**config.mk**
```make
export PLATFORM = ihp-sg13g2
export DESIGN_NAME = cajero_dispensador
export DESIGN_NICKNAME = d
export VERILOG_FILES = /design/src/rtl/cajero_pkg.sv /design/src/rtl/cajero_plan_billetes.sv /design/src/rtl/cajero_dispensador.sv
export SDC_FILE = /design/constraint.sdc
export NUM_CORES = 1
export LEC_CHECK = 0
export ABC_AREA = 1
export BUFFER_PORTS_ARGS = -buffer_cell sg13g2_buf_4
export CAP_MARGIN = 40
export CORE_ASPECT_RATIO = 1.25
export CORE_UTILIZATION = 58
export CTS_BUF_LIST = sg13g2_buf_2
export DETAILED_ROUTE_END_ITERATION = 8
export GPL_ROUTABILITY_DRIVEN = 0
export PLACE_DENSITY = 0.8
export SETUP_SLACK_MARGIN = 0.3
export SKIP_CTS_REPAIR_TIMING = 1
export SLEW_MARGIN = 10
export SYNTH_ARGS = -nofsm -noshare
export SYNTH_HDL_FRONTEND = slang
export SYNTH_SLANG_ARGS = --single-unit
```
**constraint.sdc**
```tcl
create_clock -name CLK -period 10.5 [get_ports CLK]
set_clock_uncertainty 0.1 [all_clocks]
set_input_delay 0.525 -clock CLK [delete_from_list [all_inputs] [get_ports CLK]]
set_output_delay 0.525 -clock CLK [all_outputs]
set_load 0.01 [all_outputs]
```
**src/rtl/cajero_pkg.sv**
```systemverilog
// Shared types and constants for the cash-dispense stage: bill table,
// controller states and abort causes.
package cajero_pkg;

  localparam int N_DENOM = 5;
  localparam logic [7:0] UMBRAL_BAJO = 8'd5;

  // Index 0 is the highest value so a forward scan is greedy.
  localparam logic [31:0] DENOM [N_DENOM] = '{32'd20000, 32'd10000, 32'd5000, 32'd2000, 32'd1000};

  typedef logic [N_DENOM-1:0][7:0] banco_t;

  typedef enum logic [2:0] {
    IDLE,
    CHECK,
    PLAN,
    DISPENSE,
    WAIT_ACK,
    DONE,
    FAIL
  } estado_t;

  typedef enum logic [1:0] {
    FALLO_MONTO   = 2'b00,
    FALLO_STOCK   = 2'b01,
    FALLO_MAX     = 2'b10,
    FALLO_TIMEOUT = 2'b11
  } fallo_t;

  function automatic logic [31:0] denom_valor(input logic [2:0] idx);
    case (idx)
      3'd0:    denom_valor = DENOM[0];
      3'd1:    denom_valor = DENOM[1];
      3'd2:    denom_valor = DENOM[2];
      3'd3:    denom_valor = DENOM[3];
      3'd4:    denom_valor = DENOM[4];
      default: denom_valor = '0;
    endcase
  endfunction

endpackage

```
**src/rtl/cajero_plan_billetes.sv**
```systemverilog
// Greedy bill planner: one decision per cycle, bounded by per-denomination
// stock and the per-delivery bill limit. Nothing moves until the plan is known good.
module cajero_plan_billetes
  import cajero_pkg::*;
#(
  parameter int MAX_BILLETES = 40
) (
  input  logic        CLK,
  input  logic        RESET,
  input  logic        start,
  input  logic [31:0] rem_inicial,
  input  banco_t      stock,
  output banco_t      plan,
  output logic        fin,
  output logic        ok,
  output fallo_t      codigo
);

  localparam logic [7:0] MAX_B = 8'(MAX_BILLETES);

  logic [31:0] rem;
  logic [2:0]  idx;
  logic [7:0]  total;
  logic        activo;
  logic        tomar;

  assign tomar  = (rem >= denom_valor(idx)) && (plan[idx] < stock[idx]) && (total < MAX_B);
  assign fin    = activo && !tomar && (idx == 3'd4);
  assign ok     = (rem == '0);
  assign codigo = (total == MAX_B) ? FALLO_MAX : FALLO_STOCK;

  always_ff @(posedge CLK or negedge RESET) begin
    if (!RESET) begin
      rem    <= '0;
      idx    <= '0;
      total  <= '0;
      plan   <= '0;
      activo <= 1'b0;
    end else if (start) begin
      rem    <= rem_inicial;
      idx    <= '0;
      total  <= '0;
      plan   <= '0;
      activo <= 1'b1;
    end else if (activo) begin
      if (tomar) begin
        rem       <= rem - denom_valor(idx);
        plan[idx] <= plan[idx] + 8'd1;
        total     <= total + 8'd1;
      end else if (idx == 3'd4) begin
        activo <= 1'b0;
      end else begin
        idx <= idx + 3'd1;
      end
    end
  end

endmodule

```
**src/rtl/cajero_dispensador.sv**
```systemverilog
// Cash-dispense stage: validates and plans a delivery, then hands bills to the
// mechanism one at a time over STB/ACK while tracking stock.
//
// state    | meaning
// IDLE     | waiting for a request edge; RECARGA honoured here
// CHECK    | amount sanity check
// PLAN     | greedy split running in cajero_plan_billetes
// DISPENSE | pick next denomination (STB low gap)
// WAIT_ACK | STB high, waiting for ACK or timeout
// DONE     | ENTREGA_COMPLETA pulse
// FAIL     | FALLO_ENTREGA pulse, CODIGO_FALLO updated
module cajero_dispensador
  import cajero_pkg::*;
#(
  parameter int N_INICIAL    = 50,
  parameter int MAX_BILLETES = 40,
  parameter int ACK_TIMEOUT  = 255
) (
  input  logic        CLK,
  input  logic        RESET,
  input  logic        ENTREGAR_DINERO,
  input  logic [31:0] MONTO,
  input  logic        BILLETE_ACK,
  input  logic        RECARGA,
  output logic        BILLETE_STB,
  output logic [2:0]  BILLETE_DENOM,
  output logic        OCUPADO,
  output logic        ENTREGA_COMPLETA,
  output logic        FALLO_ENTREGA,
  output logic [1:0]  CODIGO_FALLO,
  output logic [4:0]  STOCK_BAJO
);

  localparam logic [7:0]  N_INI8      = 8'(N_INICIAL);
  localparam banco_t      STOCK_LLENO = {N_DENOM{N_INI8}};
  localparam logic [15:0] TMO_CARGA   = 16'(ACK_TIMEOUT - 1);

  estado_t     estado, estado_sig;
  fallo_t      fallo_sig;
  logic        ent_q;
  logic        req;
  logic [31:0] rem;
  banco_t      stock;
  banco_t      plan_q;
  banco_t      plan_calc;
  logic [2:0]  denom_q;
  logic [2:0]  sel;
  logic [15:0] tmo;
  logic [1:0]  codigo_q;
  logic [4:0]  bajo_q;
  logic [4:0]  bajo_calc;
  logic        plan_start;
  logic        plan_fin;
  logic        plan_ok;
  fallo_t      plan_cod;
  logic        ultimo;
  logic        monto_invalido;

  // ent_q resets high so a level already high at reset release is not an edge.
  assign req            = ENTREGAR_DINERO & ~ent_q;
  assign monto_invalido = (rem == '0) || ((rem % 32'd1000) != '0);

  cajero_plan_billetes #(
    .MAX_BILLETES(MAX_BILLETES)
  ) u_plan (
    .CLK        (CLK),
    .RESET      (RESET),
    .start      (plan_start),
    .rem_inicial(rem),
    .stock      (stock),
    .plan       (plan_calc),
    .fin        (plan_fin),
    .ok         (plan_ok),
    .codigo     (plan_cod)
  );

  always_ff @(posedge CLK or negedge RESET) begin
    if (!RESET) estado <= IDLE;
    else        estado <= estado_sig;
  end

  always_comb begin
    estado_sig = estado;
    fallo_sig  = FALLO_MONTO;
    plan_start = 1'b0;
    case (estado)
      IDLE:     if (req) estado_sig = CHECK;
      CHECK: begin
        if (monto_invalido) begin
          estado_sig = FAIL;
          fallo_sig  = FALLO_MONTO;
        end else begin
          estado_sig = PLAN;
          plan_start = 1'b1;
        end
      end
      PLAN: begin
        if (plan_fin) begin
          if (plan_ok) begin
            estado_sig = DISPENSE;
          end else begin
            estado_sig = FAIL;
            fallo_sig  = plan_cod;
          end
        end
      end
      DISPENSE: estado_sig = WAIT_ACK;
      WAIT_ACK: begin
        if (BILLETE_ACK) begin
          estado_sig = ultimo ? DONE : DISPENSE;
        end else if (tmo == '0) begin
          estado_sig = FAIL;
          fallo_sig  = FALLO_TIMEOUT;
        end
      end
      DONE:     estado_sig = IDLE;
      FAIL:     estado_sig = IDLE;
      default:  estado_sig = IDLE;
    endcase
  end

  // Lowest index with bills left, i.e. highest value first.
  always_comb begin
    sel = 3'd0;
    for (int k = N_DENOM - 1; k >= 0; k--) begin
      if (plan_q[k] != '0) sel = 3'(k);
    end
  end

  always_comb begin
    ultimo = (plan_q[denom_q] == 8'd1);
    for (int k = 0; k < N_DENOM; k++) begin
      if ((3'(k) != denom_q) && (plan_q[k] != '0)) ultimo = 1'b0;
    end
  end

  always_comb begin
    bajo_calc = '0;
    for (int k = 0; k < N_DENOM; k++) begin
      bajo_calc[k] = (stock[k] < UMBRAL_BAJO);
    end
  end

  always_ff @(posedge CLK or negedge RESET) begin
    if (!RESET) begin
      ent_q    <= 1'b1;
      rem      <= '0;
      stock    <= STOCK_LLENO;
      plan_q   <= '0;
      denom_q  <= '0;
      tmo      <= '0;
      codigo_q <= '0;
      bajo_q   <= '0;
    end else begin
      ent_q  <= ENTREGAR_DINERO;
      bajo_q <= bajo_calc;
      case (estado)
        IDLE: begin
          if (RECARGA) stock <= STOCK_LLENO;
          if (req) begin
            rem      <= MONTO;
            codigo_q <= FALLO_MONTO;
          end
        end
        PLAN: if (plan_fin && plan_ok) plan_q <= plan_calc;
        DISPENSE: begin
          denom_q <= sel;
          tmo     <= TMO_CARGA;
        end
        WAIT_ACK: begin
          if (BILLETE_ACK) begin
            stock[denom_q]  <= stock[denom_q] - 8'd1;
            plan_q[denom_q] <= plan_q[denom_q] - 8'd1;
          end else if (tmo == '0) begin
            plan_q <= '0;
          end else begin
            tmo <= tmo - 16'd1;
          end
        end
        default: ;
      endcase
      if (estado_sig == FAIL) codigo_q <= fallo_sig;
    end
  end

  assign BILLETE_STB      = (estado == WAIT_ACK);
  assign BILLETE_DENOM    = denom_q;
  assign OCUPADO          = (estado != IDLE);
  assign ENTREGA_COMPLETA = (estado == DONE);
  assign FALLO_ENTREGA    = (estado == FAIL);
  assign CODIGO_FALLO     = codigo_q;
  assign STOCK_BAJO       = bajo_q;

endmodule

```
==> results of run 1 <==
==> worst max-delay path, delay by kind of cell (launching register included) <==
kind | cells | cell delay [ns]
XOR/XNOR | 4 | 0.54
AND/OR/NAND/NOR | 112 | 8.65
buffers and inverters | 21 | 1.72
AO/OA/AOI/OAI | 6 | 0.60
flip-flops | 1 | 0.20
==> Yosys cell counts, types with 26 or more instances <==
library cell / number
nor2b_1: 26
a22oi_1: 87
nand3_1: 147
dfrbpq_1: 223
xnor2_1: 60
nor4_1: 28
a21oi_1: 111
nor2_1: 198
nand2_1: 406
o21ai_1: 225
nor3_1: 38
nand4_1: 27
nand2_2: 98
nor2_2: 28
buf_1: 106
inv_1: 258
==> cells by family after synthesis <==
family,synth area share
AOI/OAI and AO/OA,0.1544
and+or+nand+nor,0.3131
muxes,0.003196
xor gates and xnor gates,0.03937
buffers and inverters,0.1051
DFF,0.3848
==> metal layers <==
| metal | wire [um] | vias to the layer above | global-route usage |
|---|---|---|---|
| Metal4 | 5824 | 9 | 0.009542 |
| Metal1 | - | 8159 | - |
| Metal3 | 22730 | 824 | 0.1560 |
| Metal5 | 66 | - | 0 |
| Metal2 | 32170 | 7355 | 0.3099 |
==> how the worst max path moves through the flow <==
stage | cells past startpoint | to | startpoint | slack [ns]
after floorplan | 146 | u_plan.plan[13] | rem[30] | -0.36
after global placement | 131 | u_plan.plan[29] | rem[27] | -0.20
after detailed placement | 134 | u_plan.plan[23] | rem[27] | -0.97
after CTS | 136 | u_plan.plan[27] | rem[27] | -1.10
after global routing | 146 | u_plan.rem[18] | rem[30] | -2.47
final | 143 | u_plan.plan[5] | rem[30] | -1.40
==> stage by stage <==
| step | cells | cell area (um^2) | util | setup TNS [ns] |
|---|---|---|---|---|
| floorplan | 2224 | 28810 | - | -24.24 |
| global placement | 2406 | 30000 | 0.6189 | -11.16 |
| detailed placement | 2406 | 30000 | 0.6189 | -73.22 |
| CTS | 2507 | 30800 | 0.6355 | -80.87 |
| global route | 2608 | 32310 | 0.6666 | -200.72 |
| finish | 2608 | 32310 | 0.6666 | -109.88 |
==> sequential cells by signal, summed over array words and instances (netlist names) <==
name and count:
tmo 16, CODIGO_FALLO 2, u_plan.total 8, u_plan.rem 29
estado 3, u_plan.plan 40, BILLETE_DENOM 3, u_plan.idx 3
rem 32, ent_q 1, plan_q 40, STOCK_BAJO 5
u_plan.activo 1, stock 40
==> area by class of cell <==
cell class / instances / area (um^2) / share of cell area
Clock buffer: 65 / 589.7 / 0.01825
Clock inverter: 36 / 214.1 / 0.006626
Inverter: 266 / 1484 / 0.04593
Multi-Input combinational cell: 1587 / 15020 / 0.4648
Sequential cell: 223 / 10930 / 0.3383
Timing Repair Buffer: 431 / 4075 / 0.1261
==> impl_metrics.json, run 1 <==
{
  "status": "finished, violations left",
  "violations": "negative setup slack",
  "synth-seq-cells": 223,
  "drt_wl_total_um": 60790,
  "startpoint_type": "flop",
  "synth_largest_area_cell": "dfrbpq_1",
  "synth.top_cells.by_area": "dfrbpq_1 38%, nand2_1 10%, o21ai_1 7.2%",
  "avgSynthCellArea_um2": 12.77,
  "final_common_cell": "buf_1",
  "core_area_um2": 48470,
  "synth_cell_type_count": 36,
  "dieArea_um2": 65760,
  "r2r-end": "u_plan.plan[5]",
  "io_buffers": 50,
  "hold_viol": 0,
  "worstPathMaxFanout": 7,
  "wl_per_cell_um": 23.31,
  "dpl.hpwl_um": 46440,
  "cts.htree.levels": 3,
  "grt_max_degree": 9,
  "drv_cap": 0,
  "clock_latency_ns": 0.47,
  "layout-drive-gt1-share": 0.1741,
  "die_w_um": 232.9,
  "drv_fanout": 0,
  "ant_nets": 0,
  "die_h_um": 282.4,
  "crit_required_ns": 10.71,
  "hold_ws_ns": 0.1077,
  "worstMarginPinSlew_ns": 0.5283,
  "cts_made_buffers": 60,
  "cts_tree": "done",
  "slew-limit-headroom": 0.7893,
  "slowest_delay_ns": 0.20,
  "grt_overflow": 0,
  "drc": 0,
  "cp.arrival_ns": 12.11,
  "cts_root_buf": "buf_2",
  "whs_endpoint": "ent_q",
  "synth_fp_nets": 2261,
  "drtPass1Iterations": 4,
  "grt_setup_unrepaired": "yes",
  "n_antenna_cell": 0,
  "n_fill_cell": 2424,
  "clk_path_buf_depth": 3,
  "critPathCaptureType": "flop",
  "min_from": "ENTREGAR_DINERO",
  "grt_first_pass_wirelength_um": 92710,
  "r2r_slack_ns": -1.40,
  "crit_top_cell": "nand2_2",
  "num_rows": 65,
  "syn_area_um2": 28390,
  "holdPathStages": 2,
  "worst_slack_ns": -1.401,
  "crit_slowest_cell": "dfrbpq_2",
  "final_cell_mix": "333 x buf_1, 329 x nand2_1, 284 x inv_1",
  "vias": 16350,
  "num_io_pins": 51,
  "hold_path_class": "in -> reg",
  "ys_seq_area_frac": 0.3848,
  "setup_viol": 84,
  "critical_path_class": "reg -> reg",
  "start_util": 0.5857,
  "yosys_warnings": 1,
  "fmax_ghz": 0.08402,
  "synth_top_cell_area_share": 0.3848,
  "via_per_inst": 6.268,
  "num_tap_cells": 0,
  "final_max_slew_viol_count": 0,
  "syn_to_final_growth_pct": 13.82,
  "r2r-start": "rem[30]",
  "grt_antenna_before_repair": 0,
  "nNetsFinal": 2606,
  "post-route-period-util": 1.133,
  "drtIter0Drc": 1343,
  "reg2reg_depth": 143,
  "syn-instance-count": 2224,
  "grt_pass1_vias": 14840,
  "dp_slack_ns": -0.9716,
  "track_usage": 0.1145,
  "cts.sinks": 223,
  "clkSlewWorstSetupHoldPaths_ns": 0.06,
  "period_needed_ns": 11.90,
  "synth_top_flop_cell": "dfrbpq_1"
}
Power of run 1 is left out: the tool's default activity adds up to more than one toggle a clock period on the data nets, which glitch-free logic cannot reach.
==> run 2: changes to the inputs <==
--- a/config.mk
+++ b/config.mk
@@ -14,6 +14,7 @@
 export DETAILED_ROUTE_END_ITERATION = 8
 export GPL_ROUTABILITY_DRIVEN = 0
 export PLACE_DENSITY = 0.8
+export RECOVER_POWER = 25
 export SETUP_SLACK_MARGIN = 0.3
 export SKIP_CTS_REPAIR_TIMING = 1
 export SLEW_MARGIN = 10
==> run 2 against run 1 <==
Compared with the run above: the flow still finishes with violations (negative setup slack); die area did not move; first-iteration DRC count fell by 1.6%; global-route usage stayed put; via count up 0.28%; sequential share of layout area hardly changed; flip-flop and latch count is the same; non-clock buffer count unchanged; clock-buffer cell count did not move; utilization about the same; register-to-register slack hardly changed; worst setup slack got worse by 0.0068 ns; critical endpoint unchanged; highest routed layer unchanged.
==> impl_metrics.json, run 2 (synthesis results as in run 1) <==
{
  "cpLargestDelayFamily": "simple AND/OR/NAND/NOR gates",
  "crit_top_cell": "nand2_2",
  "clock_latency_ns": 0.47,
  "drv_fanout": 0,
  "n_antenna_cell": 0,
  "worstPathMaxFanout": 7,
  "worstMarginPinSlew_ns": 0.5332,
  "syn_to_final_growth_pct": 13.79,
  "worst_slack_ns": -1.408,
  "crit_required_ns": 10.70,
  "grt_use_metal3": 0.1560,
  "critPathBufInv": 21,
  "reg2reg_depth": 143,
  "critical_path_class": "reg -> reg",
  "dpl_cell_area_um2": 30000,
  "setup_viol": 84,
  "drc": 0,
  "stdcell_area_um2": 32310,
  "holdPathStages": 3,
  "dr_wl_metal4_um": 5903,
  "vias": 16390,
  "r2r_slack_ns": -1.41,
  "drtPass1Iterations": 5,
  "wl_per_cell_um": 23.31,
  "grt_antenna_before_repair": 0,
  "final_core_util": 0.6665,
  "track_usage": 0.1145,
  "grt_overflow": 0,
  "hold_ws_ns": 0.1429,
  "die_h_um": 282.4,
  "nNetsFinal": 2606,
  "ant_nets": 0,
  "cts_made_buffers": 60,
  "hold_path_class": "in -> reg",
  "grt_pass1_vias": 14840,
  "r2r-start": "rem[30]",
  "grt_setup_unrepaired": "yes",
  "layout-drive-gt1-share": 0.1733,
  "grt_busiest_layer": "Metal2",
  "drtIter0Drc": 1322,
  "cts.htree.levels": 3,
  "drt_wl_total_um": 60780,
  "grtUsagemetal4": 0.009542,
  "grt_first_pass_wirelength_um": 92710,
  "dieArea_um2": 65760,
  "fmax_ghz": 0.08398,
  "num_tap_cells": 0,
  "cp.arrival_ns": 12.11,
  "min_from": "MONTO[14]",
  "startpoint": "rem[30]",
  "io_buffers": 50,
  "wl_metal2_um": 32150,
  "clk_path_buf_depth": 3,
  "dpl.hpwl_um": 46440,
  "period_needed_ns": 11.91,
  "n_fill_cell": 2423,
  "slew-limit-headroom": 0.7873,
  "die_w_um": 232.9,
  "violations": "negative setup slack",
  "final_common_cell": "buf_1",
  "via_per_inst": 6.286,
  "cts_root_buf": "buf_2",
  "startpoint_type": "flop",
  "wl_metal3_um": 22650,
  "clkSlewWorstSetupHoldPaths_ns": 0.06,
  "core_area_um2": 48470,
  "num_rows": 65,
  "final_cell_mix": "334 x buf_1, 329 x nand2_1, 284 x inv_1",
  "slowest_delay_ns": 0.20,
  "hold_viol": 0,
  "cts.sinks": 223,
  "whs_endpoint": "rem[14]",
  "top_regs": "plan_q x40, stock x40, u_plan.plan x40",
  "crit_slowest_cell": "dfrbpq_2",
  "grt_max_degree": 9,
  "drv_cap": 0,
  "cts_tree": "done",
  "start_util": 0.5857,
  "num_io_pins": 51,
  "status": "finished, violations left",
  "post-route-period-util": 1.134,
  "critPathCaptureType": "flop",
  "r2r-end": "u_plan.plan[5]",
  "metal2_usage": 0.3099,
  "final_max_slew_viol_count": 0
}
## run 2: changes by cell type in the layout (fill, tap and decap cells not counted), sizes merged
cell         change
buf              -1
dlygate4sd2      +1
## run 2: layout make-up
type                       instances  area, um^2  area share
clock buffer                      65       589.7     0.01825
clock inverter                    36       214.1    0.006627
inverter                         266        1484     0.04594
multi-input combinational       1587       15020      0.4649
sequential                       223       10930      0.3383
timing repair buffer             431        4068      0.1259
## run 2: worst max path at each step
stage,to,slack (ns),cells past startpoint
finish,u_plan.plan[5],-1.41,143
global route,u_plan.rem[18],-2.47,146
CTS,u_plan.plan[27],-1.10,136
detailed placement,u_plan.plan[23],-0.97,134
global placement,u_plan.plan[29],-0.20,131
floorplan,u_plan.plan[13],-0.36,146
## run 2: through the flow
stage	worst slack [ns]	setup TNS, ns	std cells
3_3_place_gp	-0.2049	-11.16	2406
3_5_place_dp	-0.9716	-73.22	2406
6_report	-1.408	-110.28	2608
2_1_floorplan	-0.3587	-24.24	2224
5_1_grt	-2.470	-200.72	2608
4_1_cts	-1.099	-80.87	2507
## run 2: tightest hold or removal path, cell delays in order
cell and delay (ns):
buf_4 0.06, nor2_1 0.05, a21oi_1 0.03
## run 2: metal layers
layer	part of all wire	vias up
Metal4	0.097	10
Metal1	-	8160
Metal3	0.37	853
Metal2	0.53	7370
Metal5	0.0012	-
Power of run 2 is left out for the same reason.
==> run 3: changes to the inputs <==
--- a/config.mk
+++ b/config.mk
@@ -9,6 +9,7 @@
 export BUFFER_PORTS_ARGS = -buffer_cell sg13g2_buf_4
 export CAP_MARGIN = 40
 export CORE_ASPECT_RATIO = 1.25
+export CORE_MARGIN = 25
 export CORE_UTILIZATION = 58
 export CTS_BUF_LIST = sg13g2_buf_2
 export DETAILED_ROUTE_END_ITERATION = 8
==> run 3 against run 2 <==
Compared with the run above: the run still ends with negative setup slack unresolved; flip-flop and latch count stayed put; maximum frequency is 0.52% lower; first-iteration DRC count is 11% higher; die area is 12% higher; critical endpoint is now u_plan.plan[9].
==> impl_metrics.json, run 3 (synthesis results as in run 1) <==
{
  "dp_slack_ns": -1.172,
  "wl_per_cell_um": 23.52,
  "cts_root_buf": "buf_2",
  "violations": "negative setup slack",
  "grt_pass1_vias": 14960,
  "dieArea_um2": 73710,
  "setup_viol": 84,
  "drv_fanout": 0,
  "final_core_util": 0.6703,
  "min_from": "MONTO[24]",
  "core_area_um2": 48470,
  "worstPathMaxFanout": 8,
  "layout-drive-gt1-share": 0.1659,
  "drtIter0Drc": 1473,
  "drtPass1Iterations": 5,
  "grt_overflow": 0,
  "grt_antenna_before_repair": 0,
  "crit_top_cell": "nand2_2",
  "clk_path_buf_depth": 3,
  "cts_made_buffers": 59,
  "num_tap_cells": 0,
  "cts.sinks": 223,
  "r2r-start": "rem[27]",
  "start_util": 0.5857,
  "clock_latency_ns": 0.47,
  "startpoint_type": "flop",
  "worstMarginPinSlew_ns": 0.5080,
  "drt_wl_total_um": 61680,
  "grt_max_degree": 9,
  "die_h_um": 297.4,
  "dpl.hpwl_um": 47800,
  "hold_path_class": "in -> reg",
  "grt_first_pass_wirelength_um": 93960,
  "io_buffers": 50,
  "via_per_inst": 6.328,
  "seqCellArea_um2": 10930,
  "final_cell_mix": "354 x buf_1, 343 x nand2_1, 279 x inv_1",
  "n_antenna_cell": 0,
  "critical_path_class": "reg -> reg",
  "period_needed_ns": 11.97,
  "cts.htree.levels": 3,
  "die_w_um": 247.9,
  "top_regs": "plan_q x40, stock x40, u_plan.plan x40",
  "drc": 0,
  "worst_slack_ns": -1.470,
  "grt_setup_unrepaired": "yes",
  "slowest_delay_ns": 0.20,
  "cts_tree": "done",
  "final_common_cell": "buf_1",
  "drv_cap": 0,
  "startpoint": "rem[27]",
  "post-route-period-util": 1.140,
  "num_io_pins": 51,
  "crit_required_ns": 10.73,
  "nNetsFinal": 2627,
  "clkSlewWorstSetupHoldPaths_ns": 0.07,
  "fmax_ghz": 0.08354,
  "dpl_cell_area_um2": 30220,
  "vias": 16590,
  "critPathCaptureType": "flop",
  "crit_slowest_cell": "dfrbpq_2",
  "slew-limit-headroom": 0.7974,
  "multi_input_area_um2": 14940,
  "cp.arrival_ns": 12.20,
  "track_usage": 0.1034,
  "stdcell_area_um2": 32490,
  "n_fill_cell": 2424,
  "syn_to_final_growth_pct": 14.44,
  "final_max_slew_viol_count": 0,
  "num_rows": 65,
  "hold_viol": 0,
  "status": "finished, violations left",
  "ant_nets": 0
}
==> run 3: cell count changes in the layout (fill, tap and decap cells not counted), sizes merged <==
cell,previous run,this run
inv,302,294
buf,495,517
==> run 3: cell type report <==
type                            count  share of cell area
Inverter                          266             0.04574
Multi-Input combinational cell   1587              0.4598
Clock inverter                     28            0.005026
Timing Repair Buffer              453              0.1348
Clock buffer                       65             0.01815
Sequential cell                   223              0.3365
==> run 3: metal layers <==
layer	GRT usage	vias to the layer above	wire (um)
Metal5	0	-	18
Metal1	-	8207	-
Metal2	0.2810	7478	32780
Metal4	0.009131	7	5751
Metal3	0.1391	899	23130
==> run 3: worst max-delay path, delay by kind of cell, from the launching register on <==
kind | cells | cell delay, ns
AOI/OAI and AO/OA | 6 | 0.60
DFF | 1 | 0.20
and+or+nand+nor | 117 | 9.20
buffers and inverters | 11 | 1.11
xor gates and xnor gates | 5 | 0.63
==> run 3: per-stage QoR <==
step           hold slack, ns  TNS (ns)  cells
3_3_place_gp           0.1771    -7.786   2436
4_1_cts               0.06884    -88.80   2531
5_1_grt               0.04945   -202.57   2622
3_5_place_dp           0.1836    -81.45   2438
6_report               0.1283   -116.50   2622
2_1_floorplan          0.1675    -24.24   2224
==> run 3: worst paths after layout <==
check	end	slack, ns	cells after the start
setup / recovery	u_plan.plan[9]	-1.47	139
hold / removal	rem[24]	0.13	3
min in group asynchronous	plan_q[22]	0.41	1
max in group asynchronous	rem[25]	8.67	6
setup reg to reg	u_plan.plan[9]	-1.47	139
hold reg to reg	tmo[7]	0.20	2
Power of run 3 is left out for the same reason.
